## config.mk

```make
export PLATFORM = ihp-sg13g2
export DESIGN_NAME = alu_seq_divider
export DESIGN_NICKNAME = d
export VERILOG_FILES = /design/src/rtl/alu_seq_divider_pkg.sv /design/src/rtl/alu_seq_divider_sub.sv /design/src/rtl/alu_seq_divider.sv
export SDC_FILE = /design/constraint.sdc
export NUM_CORES = 1
export LEC_CHECK = 0
export ABC_AREA = 1
export BUFFER_PORTS_ARGS = -buffer_cell sg13g2_buf_1
export CAP_MARGIN = 20
export CORE_MARGIN = 25
export CORE_UTILIZATION = 30
export CTS_CLUSTER_SIZE = 5
export DETAILED_ROUTE_END_ITERATION = 16
export PLACE_DENSITY_LB_ADDON = 0.12
export SYNTH_ARGS = -nofsm -noshare
export SYNTH_HDL_FRONTEND = slang
export SYNTH_SLANG_ARGS = --single-unit
```

## constraint.sdc

```tcl
create_clock -name clk -period 1.8 [get_ports clk]
set_input_delay 0.36 -clock clk [delete_from_list [all_inputs] [get_ports clk]]
set_output_delay 0.36 -clock clk [all_outputs]
set_load 0.02 [all_outputs]
```

## src/rtl/alu_seq_divider_pkg.sv

```systemverilog
// Shared CPU definitions used by the ALU divider: datapath width and divider FSM states.
package CPU_package;

  localparam int DATA_WIDTH = 8;

  typedef enum logic [1:0] {
    IDLE = 2'd0,
    RUN  = 2'd1,
    DONE = 2'd2
  } div_state_t;

endpackage

```

## src/rtl/alu_seq_divider_sub.sv

```systemverilog
// Ripple-borrow subtractor: d = a - b - bin, bout is the borrow out of the MSB.
module Full_Subtractor_by8 #(
  parameter int WIDTH = 8
) (
  input  logic [WIDTH-1:0] a,
  input  logic [WIDTH-1:0] b,
  input  logic             bin,
  output logic [WIDTH-1:0] d,
  output logic             bout
);

  logic [WIDTH:0] borrow_s;

  assign borrow_s[0] = bin;

  for (genvar i = 0; i < WIDTH; i++) begin : g_bit
    assign d[i]            = a[i] ^ b[i] ^ borrow_s[i];
    assign borrow_s[i + 1] = (~a[i] & b[i]) | (~(a[i] ^ b[i]) & borrow_s[i]);
  end

  assign bout = borrow_s[WIDTH];

endmodule

```

## src/rtl/alu_seq_divider.sv

```systemverilog
// Multi-cycle unsigned restoring divider: one trial subtraction per clock, DATA_WIDTH iterations,
// start/done handshake with results and div_by_zero held until the next completed operation.
module alu_seq_divider
  import CPU_package::*;
#(
  parameter int DATA_WIDTH = CPU_package::DATA_WIDTH
) (
  input  logic                  clk,
  input  logic                  rst_n,
  input  logic                  start,
  input  logic [DATA_WIDTH-1:0] dividend,
  input  logic [DATA_WIDTH-1:0] divisor,
  output logic                  busy,
  output logic                  done,
  output logic [DATA_WIDTH-1:0] quotient,
  output logic [DATA_WIDTH-1:0] remainder,
  output logic                  div_by_zero
);

  localparam int              CNT_W    = $clog2(DATA_WIDTH + 1);
  localparam logic [CNT_W-1:0] CNT_LAST = CNT_W'(DATA_WIDTH - 1);

  div_state_t            state_r;
  logic [DATA_WIDTH-1:0] q_sh_r;
  logic [DATA_WIDTH-1:0] rem_r;
  logic [DATA_WIDTH-1:0] dvs_r;
  logic [CNT_W-1:0]      cnt_r;

  logic [DATA_WIDTH:0]   shifted_s;
  logic [DATA_WIDTH-1:0] sub_a_s;
  logic [DATA_WIDTH-1:0] diff_s;
  logic                  borrow_s;
  logic                  accept_s;
  logic [DATA_WIDTH-1:0] rem_next_s;
  logic [DATA_WIDTH-1:0] q_next_s;
  logic                  divisor_zero_s;

  Full_Subtractor_by8 #(
    .WIDTH (DATA_WIDTH)
  ) u_trial_sub (
    .a    (sub_a_s),
    .b    (dvs_r),
    .bin  (1'b0),
    .d    (diff_s),
    .bout (borrow_s)
  );

  // Trial-subtraction decision and next partial remainder / quotient shift.
  always_comb begin
    shifted_s      = {rem_r, q_sh_r[DATA_WIDTH-1]};
    sub_a_s        = shifted_s[DATA_WIDTH-1:0];
    // A set 9th bit means the shifted value already exceeds any divisor, so the wrapped D is exact.
    accept_s       = shifted_s[DATA_WIDTH] | ~borrow_s;
    q_next_s       = {q_sh_r[DATA_WIDTH-2:0], accept_s};
    divisor_zero_s = (divisor == {DATA_WIDTH{1'b0}});
    if (accept_s) begin
      rem_next_s = diff_s;
    end else begin
      rem_next_s = shifted_s[DATA_WIDTH-1:0];
    end
  end

  // Divider FSM, iteration datapath and registered result outputs.
  always_ff @(posedge clk or negedge rst_n) begin
    if (!rst_n) begin
      state_r     <= IDLE;
      q_sh_r      <= {DATA_WIDTH{1'b0}};
      rem_r       <= {DATA_WIDTH{1'b0}};
      dvs_r       <= {DATA_WIDTH{1'b0}};
      cnt_r       <= {CNT_W{1'b0}};
      busy        <= 1'b0;
      done        <= 1'b0;
      quotient    <= {DATA_WIDTH{1'b0}};
      remainder   <= {DATA_WIDTH{1'b0}};
      div_by_zero <= 1'b0;
    end else begin
      case (state_r)
        IDLE, DONE: begin
          done <= 1'b0;
          if (start && divisor_zero_s) begin
            state_r     <= DONE;
            busy        <= 1'b0;
            done        <= 1'b1;
            quotient    <= {DATA_WIDTH{1'b1}};
            remainder   <= dividend;
            div_by_zero <= 1'b1;
          end else if (start) begin
            state_r <= RUN;
            busy    <= 1'b1;
            q_sh_r  <= dividend;
            rem_r   <= {DATA_WIDTH{1'b0}};
            dvs_r   <= divisor;
            cnt_r   <= {CNT_W{1'b0}};
          end else begin
            state_r <= IDLE;
            busy    <= 1'b0;
          end
        end
        RUN: begin
          q_sh_r <= q_next_s;
          rem_r  <= rem_next_s;
          cnt_r  <= cnt_r + {{(CNT_W-1){1'b0}}, 1'b1};
          if (cnt_r == CNT_LAST) begin
            state_r     <= DONE;
            busy        <= 1'b0;
            done        <= 1'b1;
            quotient    <= q_next_s;
            remainder   <= rem_next_s;
            div_by_zero <= 1'b0;
          end else begin
            state_r <= RUN;
            busy    <= 1'b1;
            done    <= 1'b0;
          end
        end
        default: begin
          state_r <= IDLE;
          busy    <= 1'b0;
          done    <= 1'b0;
        end
      endcase
    end
  end

endmodule
```

# == Yosys cells after proc, flatten, opt, wreduce, memory -nomap -nowiden ==
# Index checks and enable logic that the tools add are counted.
# totals
register_bits,49
latch_bits,0
ramBits,0
rom_bits,0
in_bits,19
elab_cells,111
n_memories,0
# op_classes
n_addsub,1
multipliers,0
div,0
n_lt_le_gt_ge,0
n_eq_ne,7
shifts,0
n_mux,30
bitwise,55
n_reduce_logical,8
# ops
cell,count
8-bit 2-to-1 mux,9
8-bit one-hot mux with 2 select lines,4
1-bit NOT,17
1-bit bitwise AND,15
1-bit bitwise XOR,15
3-bit AND reduction,3
8-bit zero test,1
1-bit 2-to-1 mux,8
4-bit 2-to-1 mux,2
2-bit inequality test (second input constant),4
1-bit OR,8
4-bit one-hot mux with 2 select lines,1
1-bit one-hot mux with 2 select lines,3
4-bit by 1-bit adder with 4-bit output (second input constant),1
4-bit by 3-bit == test with 1-bit output (second input constant),1
2-bit 2-to-1 mux,2
2-bit one-hot mux with 2 select lines,1
2-bit by 1-bit == test with 1-bit output (second input constant),1
2-bit == test (second input constant),1
2-bit zero test,1
2-bit nonzero test,1
2-bit OR reduction,1
1-bit logical AND,1

# == Depth between registers and ports, before layout ==
# Gate-level depths: netlist of the first run.
# depth
word_depth,21
ltp_mapped,21

# == Hierarchy ==
# From an unflattened synthesis of the first run, not the netlist that was laid out.
# unflattened
hier_cells,320
area_unflattened_um2,4690.2
# modules_own_cells
module,instances,cells_per_inst,area_per_inst_um2
alu_seq_divider,1,276,4204.0
Full_Subtractor_by8,1,44,486.3

# == Worst setup path after synthesis of the first run ==
# Ideal clock, no wire load.
# synth_path
kind,reg2reg
from,reg dvs_r[0]
to,reg remainder[3]
setup_ns,0.121
t_arrival_ns,1.333
t_required_ns,1.679
slack_ns,0.346
stages_incl_launch_ff,20
synth_period_minus_slack_ns,1.454
cell_sequence,dfrbpq_1 -> nand2_2 -> o21ai_1 -> nand2_1 -> nand2_2 -> nand2_2 -> nand2_2 -> nand2_2 -> nand2_2 -> nand2_2 -> nand2_2 -> nand2_2 -> nand2_2 -> nand2_2 -> nand2_2 -> nand2_2 -> nor2_2 -> nand2_1 -> nand3_1 -> nor2b_1
# synth_between
elab_chain_cells,20
elab_cells_between_ends,21
cone_classes,mux (3); bitwise (18)
# synth_lines
item,line,source
start: declaration,alu_seq_divider.sv:26,logic [DATA_WIDTH-1:0] dvs_r;
start signal: assignment,alu_seq_divider.sv:69,dvs_r <= {DATA_WIDTH{1'b0}};
start signal: assignment,alu_seq_divider.sv:92,dvs_r <= divisor;
1-bit bitwise AND * (2 in a row),alu_seq_divider_sub.sv:18,assign borrow_s[i + 1] = (~a[i] & b[i]) | (~(a[i] ^ b[i]) & borrow_s[i]);
1-bit OR *,alu_seq_divider_sub.sv:18,
1-bit bitwise AND *,alu_seq_divider_sub.sv:18,
1-bit OR *,alu_seq_divider_sub.sv:18,
1-bit bitwise AND,alu_seq_divider_sub.sv:18,
1-bit OR,alu_seq_divider_sub.sv:18,
1-bit bitwise AND,alu_seq_divider_sub.sv:18,
1-bit OR,alu_seq_divider_sub.sv:18,
[3 not listed],--,
1-bit OR,alu_seq_divider_sub.sv:18,
1-bit bitwise AND,alu_seq_divider_sub.sv:18,
1-bit OR,alu_seq_divider_sub.sv:18,
1-bit NOT,alu_seq_divider.sv:53,accept_s = shifted_s[DATA_WIDTH] | ~borrow_s;
1-bit OR,alu_seq_divider.sv:53,
8-bit 2-to-1 mux *,alu_seq_divider.sv:56,if (accept_s) begin
8-bit 2-to-1 mux *,alu_seq_divider.sv:103,if (cnt_r == CNT_LAST) begin
8-bit one-hot mux with 2 select lines *,alu_seq_divider.sv:77,case (state_r)
end signal: assignment,alu_seq_divider.sv:74,remainder <= {DATA_WIDTH{1'b0}};
end signal: assignment,alu_seq_divider.sv:85,remainder <= dividend;
end signal: assignment,alu_seq_divider.sv:108,remainder <= rem_next_s;
end: declaration,alu_seq_divider.sv:16,"output logic [DATA_WIDTH-1:0] remainder,"
# Every way passes the cells marked *; elsewhere a longest branch is shown, timed or not. The select of a mux whose other input is x is not followed.
# A chain may end at the register's enable or synchronous reset.

# == Final worst setup path of the first run ==
# layout_path
from,reg rem_r[0]
to,reg remainder[1]
# layout_between
elab_chain_cells,21
elab_cells_between_ends,24
cone_classes,mux (3); bitwise (21)
# layout_lines
item,line,source
start: declaration,alu_seq_divider.sv:25,logic [DATA_WIDTH-1:0] rem_r;
start signal: assignment,alu_seq_divider.sv:68,rem_r <= {DATA_WIDTH{1'b0}};
start signal: assignment,alu_seq_divider.sv:91,rem_r <= {DATA_WIDTH{1'b0}};
start signal: assignment,alu_seq_divider.sv:101,rem_r <= rem_next_s;
1-bit bitwise XOR,"alu_seq_divider_sub.sv:17, alu_seq_divider_sub.sv:18",
1-bit NOT,alu_seq_divider_sub.sv:18,
1-bit bitwise AND,alu_seq_divider_sub.sv:18,
1-bit OR,alu_seq_divider_sub.sv:18,
1-bit bitwise AND,alu_seq_divider_sub.sv:18,
1-bit OR,alu_seq_divider_sub.sv:18,
1-bit bitwise AND,alu_seq_divider_sub.sv:18,
1-bit OR,alu_seq_divider_sub.sv:18,
[5 not listed],--,
1-bit OR,alu_seq_divider_sub.sv:18,
1-bit bitwise AND,alu_seq_divider_sub.sv:18,
1-bit OR,alu_seq_divider_sub.sv:18,
1-bit NOT,alu_seq_divider.sv:53,
1-bit OR,alu_seq_divider.sv:53,
8-bit 2-to-1 mux *,alu_seq_divider.sv:56,
8-bit 2-to-1 mux *,alu_seq_divider.sv:103,
8-bit one-hot mux with 2 select lines *,alu_seq_divider.sv:77,
# Marks and branches as above.

==> summary.md, run 1 <==
| Metric | Value |
|---|---|
| Cts hold-fix bufs | `0` |
| Chip height | `169 um` |
| Max_slew headroom | `0.855` |
| Nets | `361` |
| Area Overhead vs Synth | `13.6%` |
| Element type at the critical path end | `flip-flop` |
| Final Wtd Congestion | `0.490` |
| Number of fill cells | `948` |
| Placed instance area | `4650 um2` |
| Non-Filler Instances | `341` |
| Htree depth | `3` |
| Switching pwr | `1.39 mW` |
| Root buffer cell | `buf_4` |
| Clock power frac | `0.098` |
| Vias post-DR | `1,861` |
| Post-route cell area | `4800 um2` |
| Hold Crit Class | `flip-flop to flip-flop` |
| IO Port Bufs | `37` |
| Yosys cell types | `20` |
| Total grt overflow | `0` |
| Fin. max-slew vios | `0` |
| Core Rows | `31` |
| Critical Path RT | `1920 ps` |
| Avg WL per Cell | `24.5 um` |
| Number of synthesized register bits | `47` |
| Register area share after synthesis | `0.545` |
| Tmin final | `1630 ps` |
| Die Area | `28,500 um2` |
| Tap Count | `0` |
| Status | `finished clean` |
| Final wirelength | `8340 um` |
| Commonest non-fill, non-tap cell in the layout | `buf_1` |
| Drt pass-1 iters | `4` |
| Clk_skew | `3.62 ps` |
| Gr usage total | `0.0427` |
| Vias in the first global route | `2,069` |
| Setup crit start kind | `flip-flop` |
| Ports | `38` |
| Main synth FF type | `dfrbpq_1` |
| Period utilization | `0.905` |
| First DRT Iteration DRCs | `84` |
| Sequential power share | `0.528` |
| Layout cell share with drive strength beyond 1 | `0.106` |
| CP arrival | `1750 ps` |
| Max Cap Violations | `0` |
| First-pass GRT wire length | `13,400 um` |
| CTS max path bufs | `2` |
| Yosys warns | `1` |
| CTS tree | `done` |
| Layout Utilization | `0.347` |
| Max rail drop VDD | `14,800 uV` |
| Clk Latency, worst-skew pair | `230 ps` |
| Final setup viols | `0` |
| CP Max Fanout | `8` |
| Setup slack after layout | `171 ps` |
| Vias per cell | `5.46` |
| Crit Path Category | `flip-flop to flip-flop` |
| Clock-pin slew on the worst setup and hold paths | `50 ps` |
| DP Cell Count | `329` |
| Mapped cell area | `4230 um2` |
| Post-placement setup slack | `119 ps` |
| Mean post-synth cell area | `15.5 um2` |
| Max Clock Freq | `614 MHz` |
| Antenna-violating nets left | `0` |
| Remaining DRCs | `0` |
| Setup TNS | `0 ps` |
| Total power | `4.27 mW` |
| Leak | `574 nW` |
| Initial antenna violation count | `0` |
| Worst-margin pin slew | `364 ps` |
| Combinational power share | `0.374` |
| Leading cell types in the layout, fill and taps excluded | `58 x buf_1, 47 x dfrbpq_1, 45 x nand2_1` |
| Sw frac | `0.325` |
| Chip width | `169 um` |
| Core ar. | `13,800 um2` |
| Initial core utilization | `0.306` |
| Cts repair resizes | `0` |
| RSZ-0062 raised after global routing | `yes` |
| Largest net degree at the start of global routing | `9` |
| Gate Count Post-Synth | `273` |
| Clock Sinks | `47` |
| CTS buffer count | `9` |
| Pwr Density | `890 nW/um2` |
| Placed wire-length estimate | `6690 um` |
| Synth Net Count | `292` |
| Int Pwr | `2.88 mW` |
| Hold WS | `292 ps` |
| Final Hold Viols | `0` |
| Max-fanout violation count | `0` |
| N_diodes | `0` |
[kinds of logic (layout without fill, tap and decap cells)]
family	count (synthesis)	after routing	share of synthesized area
AND/OR/NAND/NOR	122	122	0.241
AO/OA/AOI/OAI	53	53	0.116
flip-flops	47	47	0.545
buffers and inverters	38	106	0.0536
XOR/XNOR	13	13	0.0446
[routing by layer]
metal	GRT usage	wire, um
Metal2	0.104	4440
Metal5	0	0
Metal3	0.0702	3870
Metal4	0	33
[synthesized netlist by cell type (2+ instances only)]
cell	number	area, um2
inv_1	27	147
xnor2_1	12	174
nand2_2	14	152
nand3_1	16	145
o21ai_1	34	308
nor2b_1	13	118
a21oi_1	16	145
dfrbpq_1	47	2300
nand4_1	2	21.8
nand2_1	45	327
buf_1	9	65.3
nand2b_1	7	63.5
nor2_1	23	167
inv_2	2	14.5
[registers in the layout (all words and copies together), names as in the netlist]
signal / flops
div_by_zero: 1
dvs_r: 8
state_r: 1
remainder: 8
cnt_r: 4
rem_r: 8
q_sh_r: 8
quotient: 8
done: 1
[cell type report]
| cell class | instances | area, um2 | share of cell area |
|---|---|---|---|
| multi-input combinational | 188 | 1700 | 0.354 |
| inverter | 29 | 161 | 0.0336 |
| sequential | 47 | 2300 | 0.480 |
| timing repair buffer | 67 | 503 | 0.105 |
| clock inverter | 1 | 5.44 | 0.00113 |
| clock buffer | 9 | 131 | 0.0272 |
[timing repair]
action,4_1_cts,5_1_grt
endpoints found under the setup margin,0,7
setup buffers,0,2
hold endpoints to repair,0,0
[power groups by stage]
stage          combinational [mW]  clock, mW  sequential, mW
2_1_floorplan                1.10          0            2.33
3_3_place_gp                 1.63          0            2.28
3_5_place_dp                 1.62          0            2.28
4_1_cts                      1.63      0.438            2.26
5_1_grt                      1.85      0.483            2.30
6_report                     1.60      0.420            2.25
[worst max-delay path, cell delays in order, from the launching register on]
cell	delay [ps]
dfrbpq_1	180
inv_1	70
nor2_1	60
o21ai_1	110
nand2_1	90
nand2_2	50
nand2_2	50
nand2_2	40
nand2_2	50
nand2_2	40
nand2_2	50
nand2_2	40
nand2_2	50
nand2_2	40
nand2_2	50
nand2_2	40
nand2_2	60
nor2_2	170
nand2_1	100
nand3_1	70
nor2b_1	90
[final timing paths]
| kind | depth (start not counted) | endpoint | slack, ps | startpoint |
|---|---|---|---|---|
| max | 20 | remainder[1] | 170 | rem_r[0] |
| max reg2reg | 20 | remainder[1] | 170 | rem_r[0] |
| min | 2 | cnt_r[2] | 290 | cnt_r[2] |
| min reg2reg | 2 | cnt_r[2] | 290 | cnt_r[2] |
| min in group asynchronous | 1 | div_by_zero | 460 | rst_n |
| max in group asynchronous | 3 | quotient[5] | 950 | rst_n |
No activity file was read; power rests on OpenSTA's default activity.
==> run 2: changes to the inputs <==
--- a/config.mk
+++ b/config.mk
@@ -5,7 +5,6 @@
 export SDC_FILE = /design/constraint.sdc
 export NUM_CORES = 1
 export LEC_CHECK = 0
-export ABC_AREA = 1
 export BUFFER_PORTS_ARGS = -buffer_cell sg13g2_buf_1
 export CAP_MARGIN = 20
 export CORE_MARGIN = 25
==> summary.md, run 2 <==
| Metric | Value |
|---|---|
| Final setup viols | `0 (unchanged)` |
| DP Cell Count | `314 (was 329)` |
| Top cells by instance count after synthesis | `47 x dfrbpq_1, 39 x o21ai_1, 27 x nor2_1 (was 47 x dfrbpq_1, 45 x nand2_1, 34 x o21ai_1)` |
| Int Pwr | `3.01 mW (was 2.88 mW)` |
| Placed wire-length estimate | `7430 um (was 6690 um)` |
| Switching pwr | `1.51 mW (was 1.39 mW)` |
| Max Cap Violations | `0 (unchanged)` |
| Element type at the critical path end | `flip-flop (unchanged)` |
| First-pass GRT wire length | `14,800 um (was 13,400 um)` |
| Combinational power share | `0.388 (was 0.374)` |
| N_diodes | `0 (unchanged)` |
| Clk_skew | `11.2 ps (was 3.62 ps)` |
| Yosys cell types | `30 (was 20)` |
| Final Wtd Congestion | `0.483 (was 0.490)` |
| Crit-path cells | `nand2b_2 -> a221oi_1 -> o21ai_1 -> and4_1 -> nor3_2 -> buf_1 -> buf_1 -> nor3_1 -> o21ai_1 -> nand3_1 (was inv_1 -> nor2_1 -> o21ai_1 -> nand2_1 -> nand2_2 -> nand2_2 -> nand2_2 -> nand2_2 -> nand2_2 -> nand2_2 -> nand2_2 -> nand2_2 -> nand2_2 -> nand2_2 -> nand2_2 -> nand2_2 -> nor2_2 -> nand2_1 -> nand3_1 -> nor2b_1)` |
| Max Clock Freq | `636 MHz (was 614 MHz)` |
| CP arrival | `1700 ps (was 1750 ps)` |
| RSZ-0062 raised after global routing | `no (was yes)` |
| Crit Path Category | `flip-flop to flip-flop (unchanged)` |
| Commonest non-fill, non-tap cell in the layout | `buf_1 (unchanged)` |
| CP delay by family, top | `simple AND/OR/NAND/NOR gates (unchanged)` |
| Die Area | `29,100 um2 (was 28,500 um2)` |
| Fin. max-slew vios | `0 (unchanged)` |
| Tmin final | `1570 ps (was 1630 ps)` |
| Total grt overflow | `0 (unchanged)` |
| CTS tree | `done (unchanged)` |
| Hold Crit Class | `input pin to flip-flop (was flip-flop to flip-flop)` |
| Mapped cell area | `4360 um2 (was 4230 um2)` |
| Nets | `347 (was 361)` |
| Initial antenna violation count | `0 (unchanged)` |
| CTS max path bufs | `2 (unchanged)` |
| Worst-margin pin slew | `331 ps (was 364 ps)` |
| Area of the multi-input gates | `1950 um2 (was 1700 um2)` |
| Slowest stage cell, crit path | `dfrbpq_1 (unchanged)` |
| Ports | `38 (unchanged)` |
| CTS buffer count | `9 (unchanged)` |
| Gate Count Post-Synth | `261 (was 273)` |
| Clk Latency, worst-skew pair | `240 ps (was 230 ps)` |
| Layout cell share with drive strength beyond 1 | `0.0489 (was 0.106)` |
| Clock Sinks | `47 (unchanged)` |
| Register area | `2300 um2 (unchanged)` |
| IO Port Bufs | `37 (unchanged)` |
| Period utilization | `0.873 (was 0.905)` |
| Drt pass-1 iters | `4 (unchanged)` |
| Max incr delay on CP | `210 ps (was 180 ps)` |
| Main synth FF type | `dfrbpq_1 (unchanged)` |
| Top cells by area, synth | `dfrbpq_1 53%, o21ai_1 8.1%, a21oi_1 5.0%, nor2_1 4.5%, mux2_1 3.3% (was dfrbpq_1 54%, nand2_1 7.7%, o21ai_1 7.3%, xnor2_1 4.1%, nor2_1 3.9%)` |
| Setup crit start kind | `flip-flop (unchanged)` |
| Synth Net Count | `280 (was 292)` |
| Leading area contributor after synthesis | `dfrbpq_1 (unchanged)` |
| Top-count cell post-synth | `dfrbpq_1 (unchanged)` |
| Critical Path RT | `1930 ps (was 1920 ps)` |
| Yosys warns | `1 (unchanged)` |
| Mean post-synth cell area | `16.7 um2 (was 15.5 um2)` |
| Non-Filler Instances | `327 (was 341)` |
| Core ar. | `14,100 um2 (was 13,800 um2)` |
| Number of synthesized register bits | `47 (unchanged)` |
| Max_slew headroom | `0.868 (was 0.855)` |
| Htree depth | `3 (unchanged)` |
| Vias post-DR | `2,069 (was 1,861)` |
| Gr usage total | `0.0465 (was 0.0427)` |
| Sw frac | `0.334 (was 0.325)` |
| Final Hold Viols | `0 (unchanged)` |
| Vias per cell | `6.33 (was 5.46)` |
| Pwr Density | `922 nW/um2 (was 890 nW/um2)` |
| Max-fanout violation count | `0 (unchanged)` |
| Chip height | `171 um (was 169 um)` |
| Leading cell types in the layout, fill and taps excluded | `63 x buf_1, 47 x dfrbpq_1, 39 x o21ai_1 (was 58 x buf_1, 47 x dfrbpq_1, 45 x nand2_1)` |
| Vias in the first global route | `2,164 (was 2,069)` |
| Remaining DRCs | `0 (unchanged)` |
| Largest net degree at the start of global routing | `9 (unchanged)` |
| Number of fill cells | `943 (was 948)` |
| Synth top area share | `0.529 (was 0.545)` |
| Initial core utilization | `0.310 (was 0.306)` |
| Status | `finished clean (unchanged)` |
| First DRT Iteration DRCs | `73 (was 84)` |
| Root buffer cell | `buf_4 (unchanged)` |
| Sequential power share | `0.516 (was 0.528)` |
| Clock-pin slew on the worst setup and hold paths | `60 ps (was 50 ps)` |
| Final wirelength | `9490 um (was 8340 um)` |
| FF-to-FF setup slack | `230 ps (was 170 ps)` |
| CP Max Fanout | `5 (was 8)` |
| Tap Count | `0 (unchanged)` |
| Area Overhead vs Synth | `12.5% (was 13.6%)` |
| Core Rows | `31 (unchanged)` |
| Avg WL per Cell | `29.0 um (was 24.5 um)` |
| Setup TNS | `0 ps (unchanged)` |
| Critical path buffers and inverters | `2 (was 1)` |
| Antenna-violating nets left | `0 (unchanged)` |
| Leak | `586 nW (was 574 nW)` |
| Chip width | `171 um (was 169 um)` |
| Max rail drop VDD | `11,500 uV (was 14,800 uV)` |
| Clock power frac | `0.095 (was 0.098)` |
| Register area share after synthesis | `0.529 (was 0.545)` |
## run 2: final timing paths
kind                                  start           to  cells past startpoint
worst max register to register     rem_r[0]     rem_r[7]                     10
worst min register to register  quotient[0]  quotient[0]                      2
worst min-delay path             divisor[4]     dvs_r[4]                      3
min in group asynchronous             rst_n  quotient[1]                      1
worst max-delay path               rem_r[0]     rem_r[7]                     10
max in group asynchronous             rst_n    q_sh_r[1]                      3
## run 2: logic make-up (layout without fill, tap and decap cells)
group                  Yosys count  count (layout)  share of synthesized area
AND/OR/NAND/NOR                106             106                      0.215
buffers and inverters           15              81                     0.0246
AO/OA/AOI/OAI                   75              75                      0.166
multiplexers                     8               8                     0.0333
XOR/XNOR                        10              10                     0.0333
flip-flops                      47              47                      0.529
## run 2: area by class of cell
cell class	count	area share
inverter	6	0.00667
multi-input combinational	199	0.397
clock inverter	1	0.00111
clock buffer	9	0.0267
sequential	47	0.470
timing repair buffer	65	0.0981
## run 2: metrics by stage
stage	hold slack, ps	total power [mW]	instance area (um2)	setup WS [ps]	utilization
floorplan	282	3.59	4360	432	-
global placement	292	4.11	4740	143	0.337
detailed placement	292	4.10	4740	147	0.337
CTS	284	4.53	4880	96.9	0.347
global route	283	4.87	4900	11.6	0.348
finish	289	4.52	4900	228	0.348
## run 2: routing by layer
metal   GRT usage  wire [um]  vias up
Metal3     0.0764       4390       36
Metal2      0.114       4960      954
Metal5          0          0        -
Metal4          0        143        0
Metal1          -          -     1079
## run 2: worst reg2reg max path, delay by kind of cell, from the launching register on
family,cells,stage delay (ps)
AND/OR/NAND/NOR,5,560
AO/OA/AOI/OAI,3,450
buffers and inverters,2,230
flip-flops,1,210
## run 2: power groups by stage
stage / clock (mW) / sequential (mW) / combinational (mW)
after floorplan: 0 / 2.38 / 1.20
after global placement: 0 / 2.36 / 1.75
after detailed placement: 0 / 2.36 / 1.74
after CTS: 0.437 / 2.34 / 1.76
after global routing: 0.474 / 2.39 / 2.01
final: 0.431 / 2.33 / 1.75
## run 2: repair_timing
item,4_1_cts,5_1_grt
endpoints found under the setup margin,0,5
gates resized for setup,0,0
setup buffers,0,3
hold buffers,0,0
==> run 3: changes to the inputs <==
--- a/config.mk
+++ b/config.mk
@@ -9,9 +9,11 @@
 export CAP_MARGIN = 20
 export CORE_MARGIN = 25
 export CORE_UTILIZATION = 30
+export CTS_BUF_LIST = sg13g2_buf_8
 export CTS_CLUSTER_SIZE = 5
 export DETAILED_ROUTE_END_ITERATION = 16
 export PLACE_DENSITY_LB_ADDON = 0.12
+export RECOVER_POWER = 50
 export SYNTH_ARGS = -nofsm -noshare
 export SYNTH_HDL_FRONTEND = slang
 export SYNTH_SLANG_ARGS = --single-unit
==> summary.md, run 3 (synthesized netlist as in run 2, its figures left out) <==
| Metric | Value |
|---|---|
| Die Area | `29,100 um2 (unchanged)` |
| Final setup viols | `0 (unchanged)` |
| Worst-margin pin slew | `325 ps (was 331 ps)` |
| Gr usage total | `0.0467 (was 0.0465)` |
| Hold Crit Class | `flip-flop to flip-flop (was input pin to flip-flop)` |
| Clock Sinks | `47 (unchanged)` |
| Element type at the critical path end | `flip-flop (unchanged)` |
| Drt pass-1 iters | `5 (was 4)` |
| Critical Path RT | `1840 ps (was 1930 ps)` |
| Remaining DRCs | `0 (unchanged)` |
| Cts hold-fix bufs | `0 (unchanged)` |
| Status | `finished clean (unchanged)` |
| Chip width | `171 um (unchanged)` |
| Max Cap Violations | `0 (unchanged)` |
| Initial core utilization | `0.310 (unchanged)` |
| Max-fanout violation count | `0 (unchanged)` |
| CTS tree | `done (unchanged)` |
| Tap Count | `0 (unchanged)` |
| Max_slew headroom | `0.870 (was 0.868)` |
| Initial antenna violation count | `0 (unchanged)` |
| CP arrival | `1610 ps (was 1700 ps)` |
| N_diodes | `0 (unchanged)` |
| Period utilization | `0.872 (was 0.873)` |
| Leading cell types in the layout, fill and taps excluded | `64 x buf_1, 47 x dfrbpq_1, 39 x o21ai_1 (was 63 x buf_1, 47 x dfrbpq_1, 39 x o21ai_1)` |
| Total grt overflow | `0 (unchanged)` |
| Commonest non-fill, non-tap cell in the layout | `buf_1 (unchanged)` |
| Chip height | `171 um (unchanged)` |
| First-pass GRT wire length | `14,900 um (was 14,800 um)` |
| Tmin final | `1570 ps (about the same)` |
| IO Port Bufs | `37 (unchanged)` |
| Clock-pin slew on the worst setup and hold paths | `30 ps (was 60 ps)` |
| Largest net degree at the start of global routing | `9 (unchanged)` |
| Setup crit start kind | `flip-flop (unchanged)` |
| Layout cell share with drive strength beyond 1 | `0.0459 (was 0.0489)` |
| Final Wtd Congestion | `0.483 (unchanged)` |
| Crit Path Category | `flip-flop to flip-flop (unchanged)` |
| Post-route cell area | `4970 um2 (was 4900 um2)` |
| Clk_skew | `4.69 ps (was 11.2 ps)` |
| Root buffer cell | `buf_8 (was buf_4)` |
| CP Max Fanout | `5 (unchanged)` |
| Number of fill cells | `933 (was 943)` |
| Vias per cell | `6.33 (about the same)` |
| Fin. max-slew vios | `0 (unchanged)` |
| Clk Latency, worst-skew pair | `180 ps (was 240 ps)` |
| Leak | `585 nW (was 586 nW)` |
| Core Rows | `31 (unchanged)` |
| Max Clock Freq | `637 MHz (was 636 MHz)` |
| CTS buffer count | `9 (unchanged)` |
| Antenna-violating nets left | `0 (unchanged)` |
| Placed instance area | `4740 um2 (unchanged)` |
| Vias post-DR | `2,071 (was 2,069)` |
| Hold WS | `299 ps (was 289 ps)` |
| Setup TNS | `0 ps (unchanged)` |
| First DRT Iteration DRCs | `80 (was 73)` |
| Placed wire-length estimate | `7430 um (unchanged)` |
| RSZ-0062 raised after global routing | `no (unchanged)` |
| Max rail drop VDD | `13,500 uV (was 11,500 uV)` |
| Vias in the first global route | `2,175 (was 2,164)` |
| Htree depth | `3 (unchanged)` |
| Nets | `347 (unchanged)` |
| Core ar. | `14,100 um2 (unchanged)` |
| Pwr Density | `955 nW/um2 (was 922 nW/um2)` |
| Final wirelength | `9510 um (was 9490 um)` |
| CTS max path bufs | `2 (unchanged)` |
| Ports | `38 (unchanged)` |
| Total power | `4.75 mW (was 4.52 mW)` |
| Avg WL per Cell | `29.1 um (was 29.0 um)` |
| Final Hold Viols | `0 (unchanged)` |
| Area Overhead vs Synth | `14.2% (was 12.5%)` |
## run 3: cell count changes in the layout (fill, tap and decap cells not counted)
cell / delta
buf_4: -10
buf_8: +9
buf_1: +1
## run 3: path summary, 6_finish.rpt
kind | to | slack (ps) | cells past startpoint | startpoint
setup reg to reg | remainder[2] | 230 | 9 | rem_r[0]
hold / removal | quotient[0] | 300 | 2 | quotient[0]
setup / recovery | remainder[2] | 230 | 9 | rem_r[0]
max in group asynchronous | dvs_r[7] | 760 | 3 | rst_n
min in group asynchronous | quotient[1] | 500 | 1 | rst_n
hold reg to reg | quotient[0] | 300 | 2 | quotient[0]
## run 3: worst max-delay path, cell delays in order, from the launching register on
cell and delay, ps:
dfrbpq_1 200, nand2b_2 120, a221oi_1 180, o21ai_1 170, and4_1 150, nor3_2 160, buf_1 150, nor2_1 60
xnor2_1 130, o21ai_1 100
## run 3: layer usage
layer | GRT usage | up-vias | wire [um]
Metal5 | 0 | - | 0
Metal4 | 0 | 0 | 70
Metal3 | 0.0773 | 19 | 4410
Metal2 | 0.113 | 971 | 5030
Metal1 | - | 1081 | -
## run 3: power breakdown
part / internal, mW / switching [mW] / total (mW)
combinational: 0.739 / 1.03 / 1.77
sequential: 2.09 / 0.246 / 2.34
clock: 0.369 / 0.274 / 0.644
total: 3.20 / 1.55 / 4.75
## run 3: final cells by class
cell class | count | area [um2] | area share
inverter | 6 | 32.7 | 0.00657
clock inverter | 1 | 5.44 | 0.00109
multi-input combinational | 199 | 1950 | 0.391
clock buffer | 9 | 212 | 0.0427
timing repair buffer | 65 | 474 | 0.0952
sequential | 47 | 2300 | 0.463
## run 3: what timing repair did
action / 4_1_cts / 5_1_grt
setup buffers: 0 / 3
setup endpoints to repair: 0 / 4
resized for setup: 0 / 0
## run 3: through the flow
step | utilization | std cells | setup WS (ps)
4_1_cts | 0.353 | 324 | 109
5_1_grt | 0.354 | 327 | 34.9
3_5_place_dp | 0.337 | 314 | 147
2_1_floorplan | - | 261 | 432
6_report | 0.354 | 327 | 231
3_3_place_gp | 0.337 | 314 | 143
